[config.mk]
export PLATFORM = ihp-sg13g2
export DESIGN_NAME = ls_sequencer
export DESIGN_NICKNAME = d
export VERILOG_FILES = /design/src/rtl/ls_sequencer.sv
export SDC_FILE = /design/constraint.sdc
export NUM_CORES = 1
export LEC_CHECK = 0
export ABC_AREA = 1
export BUFFER_PORTS_ARGS = -buffer_cell sg13g2_buf_4
export CORE_ASPECT_RATIO = 1.4
export CORE_MARGIN = 24
export CORE_UTILIZATION = 35
export CTS_CLUSTER_SIZE = 8
export DETAILED_ROUTE_END_ITERATION = 10
export GPL_TIMING_DRIVEN = 0
export HOLD_SLACK_MARGIN = 0.02
export PLACE_DENSITY = 0.63
export RECOVER_POWER = 25
export SETUP_SLACK_MARGIN = 0.2
export SYNTH_ARGS = -nofsm -noshare
export SYNTH_HDL_FRONTEND = slang
export SYNTH_SLANG_ARGS = --single-unit
[constraint.sdc]
create_clock -name clock -period 2.55 [get_ports clock]
set_clock_uncertainty 0.15 [all_clocks]
set_input_delay 0.3825 -clock clock [delete_from_list [all_inputs] [get_ports clock]]
set_output_delay 0.3825 -clock clock [all_outputs]
set_load 0.03 [all_outputs]
[src/rtl/ls_sequencer.sv]
`default_nettype none
// ============================================================================
//  Module   : ls_sequencer
//  Purpose  : Multicycle sequencer for load/store memory accesses. Accepts
//             one request at a time, drives the memory read/write strobes,
//             the MDR capture enable and the size code of the registered
//             store-merge unit. Sub-word stores run read-modify-write; word
//             stores skip the read; loads read and capture into MDR.
//  Params   : MEM_LAT - memory read latency in cycles (1..7)
//             ADDR_W  - address width (>= 2)
//  Ports    : clock, reset_n (async, active-low)
//             req_valid/req_ready handshake, req_store, req_size, req_addr
//             mem_addr, mem_rd, mem_wr, mdr_wr, ls_ctrl, busy, done, err
//  Config   : ALIGN_CHECK_EN - when defined, misaligned half/word requests
//             are rejected with an error pulse instead of being executed.
//  Revision : 1.0 - initial release
// ============================================================================
module ls_sequencer #(
  parameter int MEM_LAT = 2,
  parameter int ADDR_W  = 32
) (
  input  logic              clock,
  input  logic              reset_n,
  input  logic              req_valid,
  output logic              req_ready,
  input  logic              req_store,
  input  logic [1:0]        req_size,
  input  logic [ADDR_W-1:0] req_addr,
  output logic [ADDR_W-1:0] mem_addr,
  output logic              mem_rd,
  output logic              mem_wr,
  output logic              mdr_wr,
  output logic [1:0]        ls_ctrl,
  output logic              busy,
  output logic              done,
  output logic              err
);

  localparam logic [2:0] C_RD_LAST = 3'(MEM_LAT - 1);
  localparam logic [1:0] C_SZ_WORD = 2'b11;
  localparam logic [1:0] C_SZ_HALF = 2'b10;
  localparam logic [1:0] C_SZ_BAD  = 2'b00;

  typedef enum logic [2:0] {
    S_IDLE  = 3'd0,
    S_RD    = 3'd1,
    S_CAP   = 3'd2,
    S_MERGE = 3'd3,
    S_WRITE = 3'd4,
    S_DONE  = 3'd5,
    S_ERR   = 3'd6
  } state_t;

  state_t     r_state;
  state_t     w_state_next;
  logic [2:0] r_cnt;
  logic       r_store;
  logic [1:0] r_size;
  logic       w_accept;
  logic       w_bad;
  logic       w_rd_last;

  assign w_accept  = req_valid && (r_state == S_IDLE);
  assign w_rd_last = (r_cnt == C_RD_LAST);

`ifdef ALIGN_CHECK_EN
  // Bytes can never be misaligned; halves need bit 0 clear, words bits 1:0.
  assign w_bad = (req_size == C_SZ_BAD)
              || ((req_size == C_SZ_HALF) && req_addr[0])
              || ((req_size == C_SZ_WORD) && (req_addr[1:0] != 2'b00));
`else
  assign w_bad = (req_size == C_SZ_BAD);
`endif

  // State register
  always_ff @(posedge clock or negedge reset_n) begin
    if (!reset_n) begin
      r_state <= S_IDLE;
    end else begin
      r_state <= w_state_next;
    end
  end

  // Request capture: inputs are only looked at on the accept edge.
  always_ff @(posedge clock or negedge reset_n) begin
    if (!reset_n) begin
      mem_addr <= '0;
      r_store  <= 1'b0;
      r_size   <= 2'b00;
    end else if (w_accept) begin
      mem_addr <= req_addr;
      r_store  <= req_store;
      r_size   <= req_size;
    end
  end

  // Read wait counter; clears on the RD exit so every access starts at 0.
  always_ff @(posedge clock or negedge reset_n) begin
    if (!reset_n) begin
      r_cnt <= 3'd0;
    end else if (r_state == S_RD) begin
      r_cnt <= w_rd_last ? 3'd0 : (r_cnt + 3'd1);
    end
  end

  // Next state and state-decoded outputs
  always_comb begin
    w_state_next = r_state;
    req_ready    = 1'b0;
    mem_rd       = 1'b0;
    mem_wr       = 1'b0;
    mdr_wr       = 1'b0;
    ls_ctrl      = 2'b00;
    busy         = 1'b1;
    done         = 1'b0;
    err          = 1'b0;

    unique case (r_state)
      S_IDLE: begin
        req_ready = 1'b1;
        busy      = 1'b0;
        if (w_accept) begin
          if (w_bad) begin
            w_state_next = S_ERR;
          end else if (req_store && (req_size == C_SZ_WORD)) begin
            w_state_next = S_MERGE;
          end else begin
            w_state_next = S_RD;
          end
        end
      end
      S_RD: begin
        mem_rd = 1'b1;
        if (w_rd_last) begin
          w_state_next = r_store ? S_MERGE : S_CAP;
        end
      end
      S_CAP: begin
        mdr_wr       = 1'b1;
        w_state_next = S_DONE;
      end
      S_MERGE: begin
        // The merge unit registers the merged word on the edge ending this cycle.
        ls_ctrl      = r_size;
        w_state_next = S_WRITE;
      end
      S_WRITE: begin
        mem_wr       = 1'b1;
        w_state_next = S_DONE;
      end
      S_DONE: begin
        done         = 1'b1;
        w_state_next = S_IDLE;
      end
      S_ERR: begin
        done         = 1'b1;
        err          = 1'b1;
        w_state_next = S_IDLE;
      end
      default: begin
        w_state_next = S_IDLE;
      end
    endcase
  end

endmodule
`default_nettype wire

==> out/metrics.yaml, run 1 <==
yosysUniqueCellTypes: 18
final_cells: 307
cts_tree: "done"
n_antenna_cell: 0
critPathKind: "reg2out"
start_util_pct: 36.2
period_minus_slack_ps: 1730
nFillCells: 568
p_sw_share_pct: 30.6
grt_pass1_vias: 1593
syn_nets: 237
netlist_area_um2: 3430
fin_nets: 340
avgSynthCellArea_um2: 17.2
syn_inst: 199
drive_above_1_share_pct: 31.9
cap_viol_max_count: 0
ys_ff_latch: 41
grtUsageTotal_pct: 5.02
cellPowerDensity_nw_per_um2: 574
grt_max_degree: 9
cp_max_fo: 8
status: "finished, final reports clean"
vdd_drop_max_v: 0.00814
fin_crit_sh_pct: 68.0
metal3_length_um: 2920
cts_hold_buf: 0
cts_made_buffers: 9
grt_setup_unrepaired: "no"
dp.final_hpwl_um: 6230
reg2reg_depth: 4
clkTransAtPathRegs_ps: 50
post_drt_wl_per_cell_um: 24.7
cts.sinks: 41
drc: 0
r2r_slack_ps: 1180
finalWeightedCongestion: 0.502
die_y_um: 165
crit_arrival_ps: 1200
synth_warnings: 1
seq_area_frac_synth_pct: 58.6
cts-htree-levels: 3
clockBufferDepth: 2
reg2reg_from: "r_state[0]"
clock.fmax_mhz: 577
power_frac_clock_pct: 10.6
fp-row-count: 30
cts_root_buf: "buf_4"
portBuffers: 78
min_to: "r_size[0]"
routed_wl_um: 7580
via_per_inst: 4.88
die-area_um2: 21700
worst_ep_required_time_ps: 2020
maxSlewHeadroom_pct: 78.5
insertion_delay_ps: 230
worstReg2RegEnd: "r_cnt[2]"
coreArea_um2: 9470
finalHoldViolCount: 0
metal2_length_um: 4560
num_tap_cells: 0
cp-end-kind: "primary output"
drt_iter0_drc: 98
drv_slew: 0
tns_ps: 0
seq_power_share_pct: 49.4
post_cts_resize_count: 0
postCtsSetupRepairBufs: 0
dr_wl_metal4_um: 96
area_growth_pct: 40.5
pin_count: 79
drv_fanout: 0
hold_path_class: "reg2reg"
dp.cells: 291
hold_start: "r_size[0]"
worstSetupStartpointType: "flip-flop"
whs_path_depth: 2
power.leakage_nw: 326
grt_overflow_total: 0
drtAntennaViolNets: 0
internal-power_w: 0.00192
antenna_found_initial: 0
setup_viol: 0
p_comb_share_pct: 40.1
grt_pass1_wl_um: 11400
vias: 1499
worstMarginPinSlew_ps: 538
die_w_um: 132
switching_power_w: 0.000846
first_pass_iters: 4
[per-layer routing]
metal / vias to the layer above / GRT usage [%] / part of all wire, %
Metal1: 852 / - / -
Metal2: 636 / 14.2 / 60
Metal3: 11 / 6.83 / 39
Metal4: 0 / 0 / 1.3
Metal5: - / 0 / 0
[metrics by stage]
step | setup WS, ps | hold slack, ps | area, um2 | utilization [%] | total power, W
after floorplan | 1390 | 114 | 3430 | - | 0.00200
after CTS | 1030 | 144 | 4830 | 51.0 | 0.00280
after global routing | 722 | 147 | 4820 | 50.8 | 0.00291
final | 817 | 140 | 4820 | 50.8 | 0.00276
after detailed placement | 1240 | 131 | 4660 | 49.2 | 0.00250
after global placement | 1310 | 127 | 4560 | 48.1 | 0.00247
[logic make-up after synthesis]
| kind of cell | share of synthesized area [%] |
|---|---|
| flip-flops | 58.6 |
| AND/OR/NAND/NOR | 15.3 |
| buffers and inverters | 15.2 |
| XOR/XNOR | 0.847 |
| AO/OA/AOI/OAI | 10.1 |
[worst max-delay path, cell delays in order, from the launching register on]
cell      delay [ps]
dfrbpq_1         240
inv_1             50
nor3_1           420
buf_4            260
[power groups by stage]
stage	Sequential [W]	Combinational, W	Clock, W
2_1_floorplan	0.00156	0.000438	0
3_3_place_gp	0.00137	0.00110	0
3_5_place_dp	0.00137	0.00113	0
4_1_cts	0.00137	0.00113	0.000303
5_1_grt	0.00139	0.00120	0.000321
6_report	0.00136	0.00111	0.000292
[cell type report]
cell class,instances,area [um2],area share [%]
Sequential cell,41,2010,41.7
Inverter,44,245,5.09
Clock buffer,9,131,2.71
Multi-Input combinational cell,106,891,18.5
Timing Repair Buffer,92,1230,25.5
Buffer,8,276,5.73
Clock inverter,7,38.1,0.791
[Yosys cell counts]
cell type / number / share of area (%)
and2_1: 1 / 0.26
inv_1: 43 / 6.8
xnor2_1: 2 / 0.85
nand3_1: 4 / 1.1
nor2_2: 1 / 0.32
inv_4: 1 / 0.32
dfrbpq_1: 41 / 59
nand3b_1: 1 / 0.37
buf_8: 4 / 2.8
nor3_1: 4 / 1.1
nor3_2: 1 / 0.48
nand2_1: 43 / 9.1
nand2_2: 2 / 0.64
buf_16: 4 / 5.3
nor2b_1: 2 / 0.53
o21ai_1: 35 / 9.3
nor2_1: 7 / 1.5
a21oi_1: 3 / 0.79
[worst max-delay path by stage]
stage / from / to / slack [ps] / depth (start not counted)
2_1_floorplan: r_state[1] / ls_ctrl[0] / 1390 / 4
3_3_place_gp: r_state[0] / mem_rd / 1310 / 3
3_5_place_dp: r_state[0] / mem_addr[28] / 1240 / 8
4_1_cts: r_state[0] / mem_rd / 1030 / 3
5_1_grt: r_state[0] / mem_rd / 720 / 3
6_report: r_state[0] / mem_rd / 820 / 3
[sequential cells by signal (all words and copies together), names as in the netlist]
name	count
r_cnt	3
r_state	3
r_size	2
mem_addr	32
r_store	1
[layout by cell type, fill, tap and decap left out, types with 5 or more instances in the layout]
cell / netlist / routed
buf_4: 0 / 86
dfrbpq_1: 41 / 41
buf_1: 0 / 15
nor3_1: 4 / 5
o21ai_1: 35 / 35
nor2_1: 7 / 7
inv_1: 43 / 50
nand2_1: 43 / 43
Power figures use the tool's default switching activity.
==> inputs of run 2 (changes only) <==
--- a/config.mk
+++ b/config.mk
@@ -14,7 +14,7 @@
 export DETAILED_ROUTE_END_ITERATION = 10
 export GPL_TIMING_DRIVEN = 0
 export HOLD_SLACK_MARGIN = 0.02
-export PLACE_DENSITY = 0.63
+export PLACE_DENSITY = 0.66
 export RECOVER_POWER = 25
 export SETUP_SLACK_MARGIN = 0.2
 export SYNTH_ARGS = -nofsm -noshare
==> constraint.sdc (replaced) <==
create_clock -name clock -period 1.5 [get_ports clock]
set_clock_uncertainty 0.15 [all_clocks]
set_input_delay 0.225 -clock clock [delete_from_list [all_inputs] [get_ports clock]]
set_output_delay 0.225 -clock clock [all_outputs]
set_load 0.03 [all_outputs]
==> out/metrics.yaml, run 2 (same netlist as run 1, synthesis figures left out) <==
status: "finished, final reports clean"
cp-end-kind: "primary output"
grt_pass1_vias: 1795  # +13%
critPathKind: "reg2out"
drc: 0  # unchanged
fin_crit_sh_pct: 84.3
finalHoldViolCount: 0  # unchanged
n_antenna_cell: 0  # unchanged
first_pass_iters: 4  # unchanged
cts-htree-levels: 3  # unchanged
layout_commonest_cell: "buf_4"
drtAntennaViolNets: 0  # unchanged
largest_register_ffs: 32  # unchanged
worstSetupStartpointType: "flip-flop"
cts_tree: "done"
fp-row-count: 30  # unchanged
drv_slew: 0  # unchanged
maxSlewHeadroom_pct: 90.6  # +12 points
fin_nets: 376  # +11%
vdd_drop_max_v: 0.00699  # -14%
drv_fanout: 0  # unchanged
final_cell_area_um2: 5420  # +12%
cap_viol_max_count: 0  # unchanged
fin_util_pct: 57.2  # +6.3 points
tns_ps: 0  # unchanged
antenna_found_initial: 0  # unchanged
die-area_um2: 21700  # unchanged
coreArea_um2: 9470  # unchanged
grt_overflow_total: 0  # unchanged
grt_pass1_wl_um: 12900  # +13%
power.total_w: 0.00485  # +76%
die_w_um: 132  # unchanged
clockBufferDepth: 2  # unchanged
clock.fmax_mhz: 791
dp.final_hpwl_um: 6500  # +4.4%
r2r_slack_ps: 270  # -910 ps
largest_register: "mem_addr"
area_growth_pct: 58.0
crit_arrival_ps: 890  # -310 ps
final_cells: 343  # +12%
cts_root_buf: "buf_4"
setup_viol: 0  # unchanged
reg_top3: "mem_addr x32, r_cnt x3, r_state x3"
period_minus_slack_ps: 1260
cts.sinks: 41  # unchanged
portBuffers: 78  # unchanged
worstMarginPinSlew_ps: 235  # -303 ps
routed_wl_um: 8580  # +13%
post_drt_wl_per_cell_um: 25.0  # +1.3%
clkTransAtPathRegs_ps: 40  # about the same
die_y_um: 165  # unchanged
grt_max_degree: 9  # unchanged
insertion_delay_ps: 230  # about the same
cts_made_buffers: 9  # unchanged
drt_iter0_drc: 77  # -21%
start_util_pct: 36.2  # unchanged
mostFrequentLayoutCells: "buf_4, inv_1, nand2_1, dfrbpq_1, o21ai_1"
power.leakage_nw: 303  # -7.1%
worst_ep_required_time_ps: 1120  # -900 ps
grt_setup_unrepaired: "yes"
drive_above_1_share_pct: 31.5  # -0.43 points
dp.cells: 290  # -0.34%
via_per_inst: 4.87  # -0.29%
cellPowerDensity_nw_per_um2: 896  # +56%
vias: 1670  # +11%
finalWeightedCongestion: 0.506  # +0.98%
num_tap_cells: 0  # unchanged
cp_max_fo: 4  # -4
place_area_um2: 4650  # -0.16%
hold_path_class: "in2reg"
grtUsageTotal_pct: 5.70  # +0.68 points
pin_count: 79  # unchanged
[run 2: cell count changes in the layout (fill, tap and decap cells not counted)]
cell	previous run	this run
nor3_1	5	4
dfrbpq_2	0	2
dlygate4sd3_1	0	33
buf_1	15	11
nor3_2	0	1
buf_4	86	89
dfrbpq_1	41	39
buf_2	0	4
[run 2: per-layer routing]
layer / wire length [um] / global-route usage (%) / part of all wire, % / vias to the layer above
Metal1: - / - / - / 925
Metal2: 5480 / 16.8 / 64 / 727
Metal3: 3020 / 7.31 / 35 / 18
Metal4: 77 / 0 / 0.90 / 0
Metal5: 0 / 0 / 0 / -
[run 2: what timing repair did]
action,in CTS,in global routing
gates cloned,0,0
gates resized for setup,6,6
hold buffers,30,3
pin swaps,1,4
endpoints found under the setup margin,27,36
setup buffers,1,3
hold endpoints to repair,30,3
[run 2: worst paths after layout]
path                       cells past startpoint   startpoint      endpoint
hold / removal                                 3  req_size[1]     r_size[1]
setup reg to reg                               9   r_state[1]  mem_addr[21]
setup / recovery                               3   r_state[2]        mem_wr
max in group asynchronous                      3      reset_n  mem_addr[21]
min in group asynchronous                      2      reset_n     r_size[1]
hold reg to reg                                2  mem_addr[5]   mem_addr[5]
[run 2: metrics by stage]
| step | hold WS (ps) | setup slack, ps |
|---|---|---|
| after global routing | 21.0 | 124 |
| after global placement | 127 | 405 |
| after detailed placement | 133 | 187 |
| after CTS | 22.0 | 224 |
| after floorplan | 114 | 358 |
| final | 46.0 | 236 |
[run 2: area by class of cell]
cell class	instances	area, um2
repair buffers	128	1820
fillers	511	4060
multi-input cells	106	898
inverters	44	245
clock inverters	7	38.1
clock buffers	9	131
plain buffers	8	276
flip-flops and latches	41	2010
[run 2: where the power goes]
| group | total (W) | internal (W) | switching, W |
|---|---|---|---|
| clock network | 0.000496 | 0.000234 | 0.000261 |
| logic | 0.00202 | 0.000966 | 0.00106 |
| registers | 0.00233 | 0.00215 | 0.000183 |
[run 2: worst max-delay path, cell delays in order (launching register included)]
cell and delay [ps]:
dfrbpq_1 220, inv_1 100, nor3_1 170, buf_4 170
==> inputs of run 3 (changes only) <==
==> constraint.sdc (replaced) <==
create_clock -name clock -period 1.1 [get_ports clock]
set_clock_uncertainty 0.15 [all_clocks]
set_input_delay 0.165 -clock clock [delete_from_list [all_inputs] [get_ports clock]]
set_output_delay 0.165 -clock clock [all_outputs]
set_load 0.03 [all_outputs]
==> out/metrics.yaml, run 3 (same netlist as run 1, synthesis figures left out) <==
status: "complete, but fails checks"
violations: "setup timing"
reg2reg_depth: 8  # -1
die_w_um: 132  # unchanged
power.leakage_nw: 264  # -13%
critical_path_depth: 5  # +2
slowest_stage: "dfrbpq_2"
worst_path_most_repeated_cell: "buf_2"
cts_root_buf: "buf_4"
mostFrequentLayoutCells: "buf_4, inv_1, o21ai_1, dlygate4sd3_1, dfrbpq_1"
reg2reg_from: "r_state[0]"
drtAntennaViolNets: 0  # unchanged
crit_buf_inv: 4  # +2
power.total_w: 0.00802  # +65%
cellPowerDensity_nw_per_um2: 1240  # +38%
cp_max_fo: 6  # +2
clockBufferDepth: 2  # unchanged
setup.worst_path.start: "r_state[0]"
largest_register_ffs: 32  # unchanged
period_minus_slack_ps: 1170
reg_top3: "mem_addr x32, r_cnt x3, r_state x3"
cap_viol_max_count: 0  # unchanged
first_pass_iters: 4  # unchanged
drc: 0  # unchanged
area_growth_pct: 89.1
num_tap_cells: 0  # unchanged
n_antenna_cell: 0  # unchanged
cp_cell_sequence: "buf_2 -> inv_2 -> nor3_2 -> buf_2 -> buf_8"
drive_above_1_share_pct: 43.3  # +12 points
portBuffers: 78  # unchanged
setup_viol: 47  # +47
grt_overflow_total: 0  # unchanged
worst_ep_required_time_ps: 780  # -340 ps
drv_fanout: 0  # unchanged
pre_cts_slack_ps: -205  # -391 ps
grt_pass1_vias: 1883  # +4.9%
r2r_slack_ps: -60  # -330 ps
routed_wl_um: 9620  # +12%
drv_slew: 0  # unchanged
crit_arrival_ps: 860  # -30 ps
fin_ws_ps: -74.9  # -311 ps
worstReg2RegEnd: "mem_addr[13]"
grtUsageTotal_pct: 6.00  # +0.30 points
finalHoldViolCount: 0  # unchanged
grt_setup_unrepaired: "yes"
start_util_pct: 36.2  # unchanged
coreArea_um2: 9470  # unchanged
drt_iter0_drc: 68  # -12%
grt_pass1_wl_um: 13800  # +6.5%
cp_top_family: "buffers and inverters"
hold_path_class: "in2reg"
layout_commonest_cell: "buf_4"
grt_max_degree: 9  # unchanged
cts_tree: "done"
cts_made_buffers: 9  # unchanged
fin_nets: 405  # +7.7%
clkTransAtPathRegs_ps: 40  # about the same
vias: 1786  # +6.9%
antenna_found_initial: 0  # unchanged
finalWeightedCongestion: 0.520  # +2.6%
cp-end-kind: "primary output"
clock.fmax_mhz: 851
die-area_um2: 21700  # unchanged
cts.sinks: 41  # unchanged
critPathKind: "reg2out"
post_drt_wl_per_cell_um: 25.9  # +3.4%
crit_path_end: "mem_rd"
fin_crit_sh_pct: 107
pin_count: 79  # unchanged
via_per_inst: 4.80  # -1.4%
vdd_drop_max_v: 0.0115  # +64%
fp-row-count: 30  # unchanged
maxSlewHeadroom_pct: 90.3  # -0.29 points
insertion_delay_ps: 230  # about the same
cts-htree-levels: 3  # unchanged
dp.final_hpwl_um: 6340  # -2.5%
worstMarginPinSlew_ps: 243  # +7.32 ps
die_y_um: 165  # unchanged
largest_register: "mem_addr"
slowest_delay_ps: 230  # about the same
worstSetupStartpointType: "flip-flop"
fin_hold_ws_ps: 72.7  # +26.7 ps
-- run 3: cell types whose count changed in the layout (fill, tap and decap cells not counted), sizes merged --
cell	previous run	this run
dlygate4sd3	33	35
buf	112	139
-- run 3: worst min path at each step --
stage,start,endpoint,slack (ps),depth (start not counted)
6_report,req_valid,r_state[1],70,5
5_1_grt,req_valid,r_state[1],50,5
4_1_cts,req_valid,r_state[2],30,5
3_5_place_dp,r_store,r_store,130,2
3_3_place_gp,r_store,r_store,130,2
2_1_floorplan,reset_n,mem_addr[0],110,0
-- run 3: stage by stage --
step	cell area (um2)	utilization (%)	cells	TNS, ps
final	6480	68.4	372	-1170
after global routing	6480	68.4	372	-4310
after detailed placement	4700	49.6	291	-5200
after global placement	4600	48.5	277	0
after CTS	6110	64.5	362	-711
after floorplan	3470	-	199	-245
-- run 3: where the power goes --
group          internal [W]  switching, W
Combinational       0.00238       0.00171
Clock              0.000319      0.000352
Sequential          0.00295      0.000302
-- run 3: worst min-delay path, delay by kind of cell --
family          cells  cell delay [ps]
buf+inv             2              100
compound gates      1               50
simple gates        2              100
-- run 3: area by class of cell --
class                      instances  area [um2]
clock inverter                     7        38.1
inverter                          44         256
buffer                             8         363
fill                             440        2990
clock buffer                       9         131
sequential                        41        2020
timing repair buffer             157        2680
multi-input combinational        106         996
-- run 3: what timing repair did --
action	4_1_cts	5_1_grt
gates cloned	0	0
setup buffers	20	10
gates resized for setup	59	35
pin swaps	14	14
hold buffers	35	0
setup endpoints to repair	50	63
endpoints found under the hold margin	35	0
-- run 3: layer usage --
| layer | GRT usage, % | share of wire, % | up-vias | routed length (um) |
|---|---|---|---|---|
| Metal4 | 0.152 | 1.4 | 0 | 131 |
| Metal1 | - | - | 982 | - |
| Metal5 | 0 | 0 | - | 0 |
| Metal3 | 7.52 | 34 | 14 | 3270 |
| Metal2 | 17.7 | 65 | 790 | 6210 |
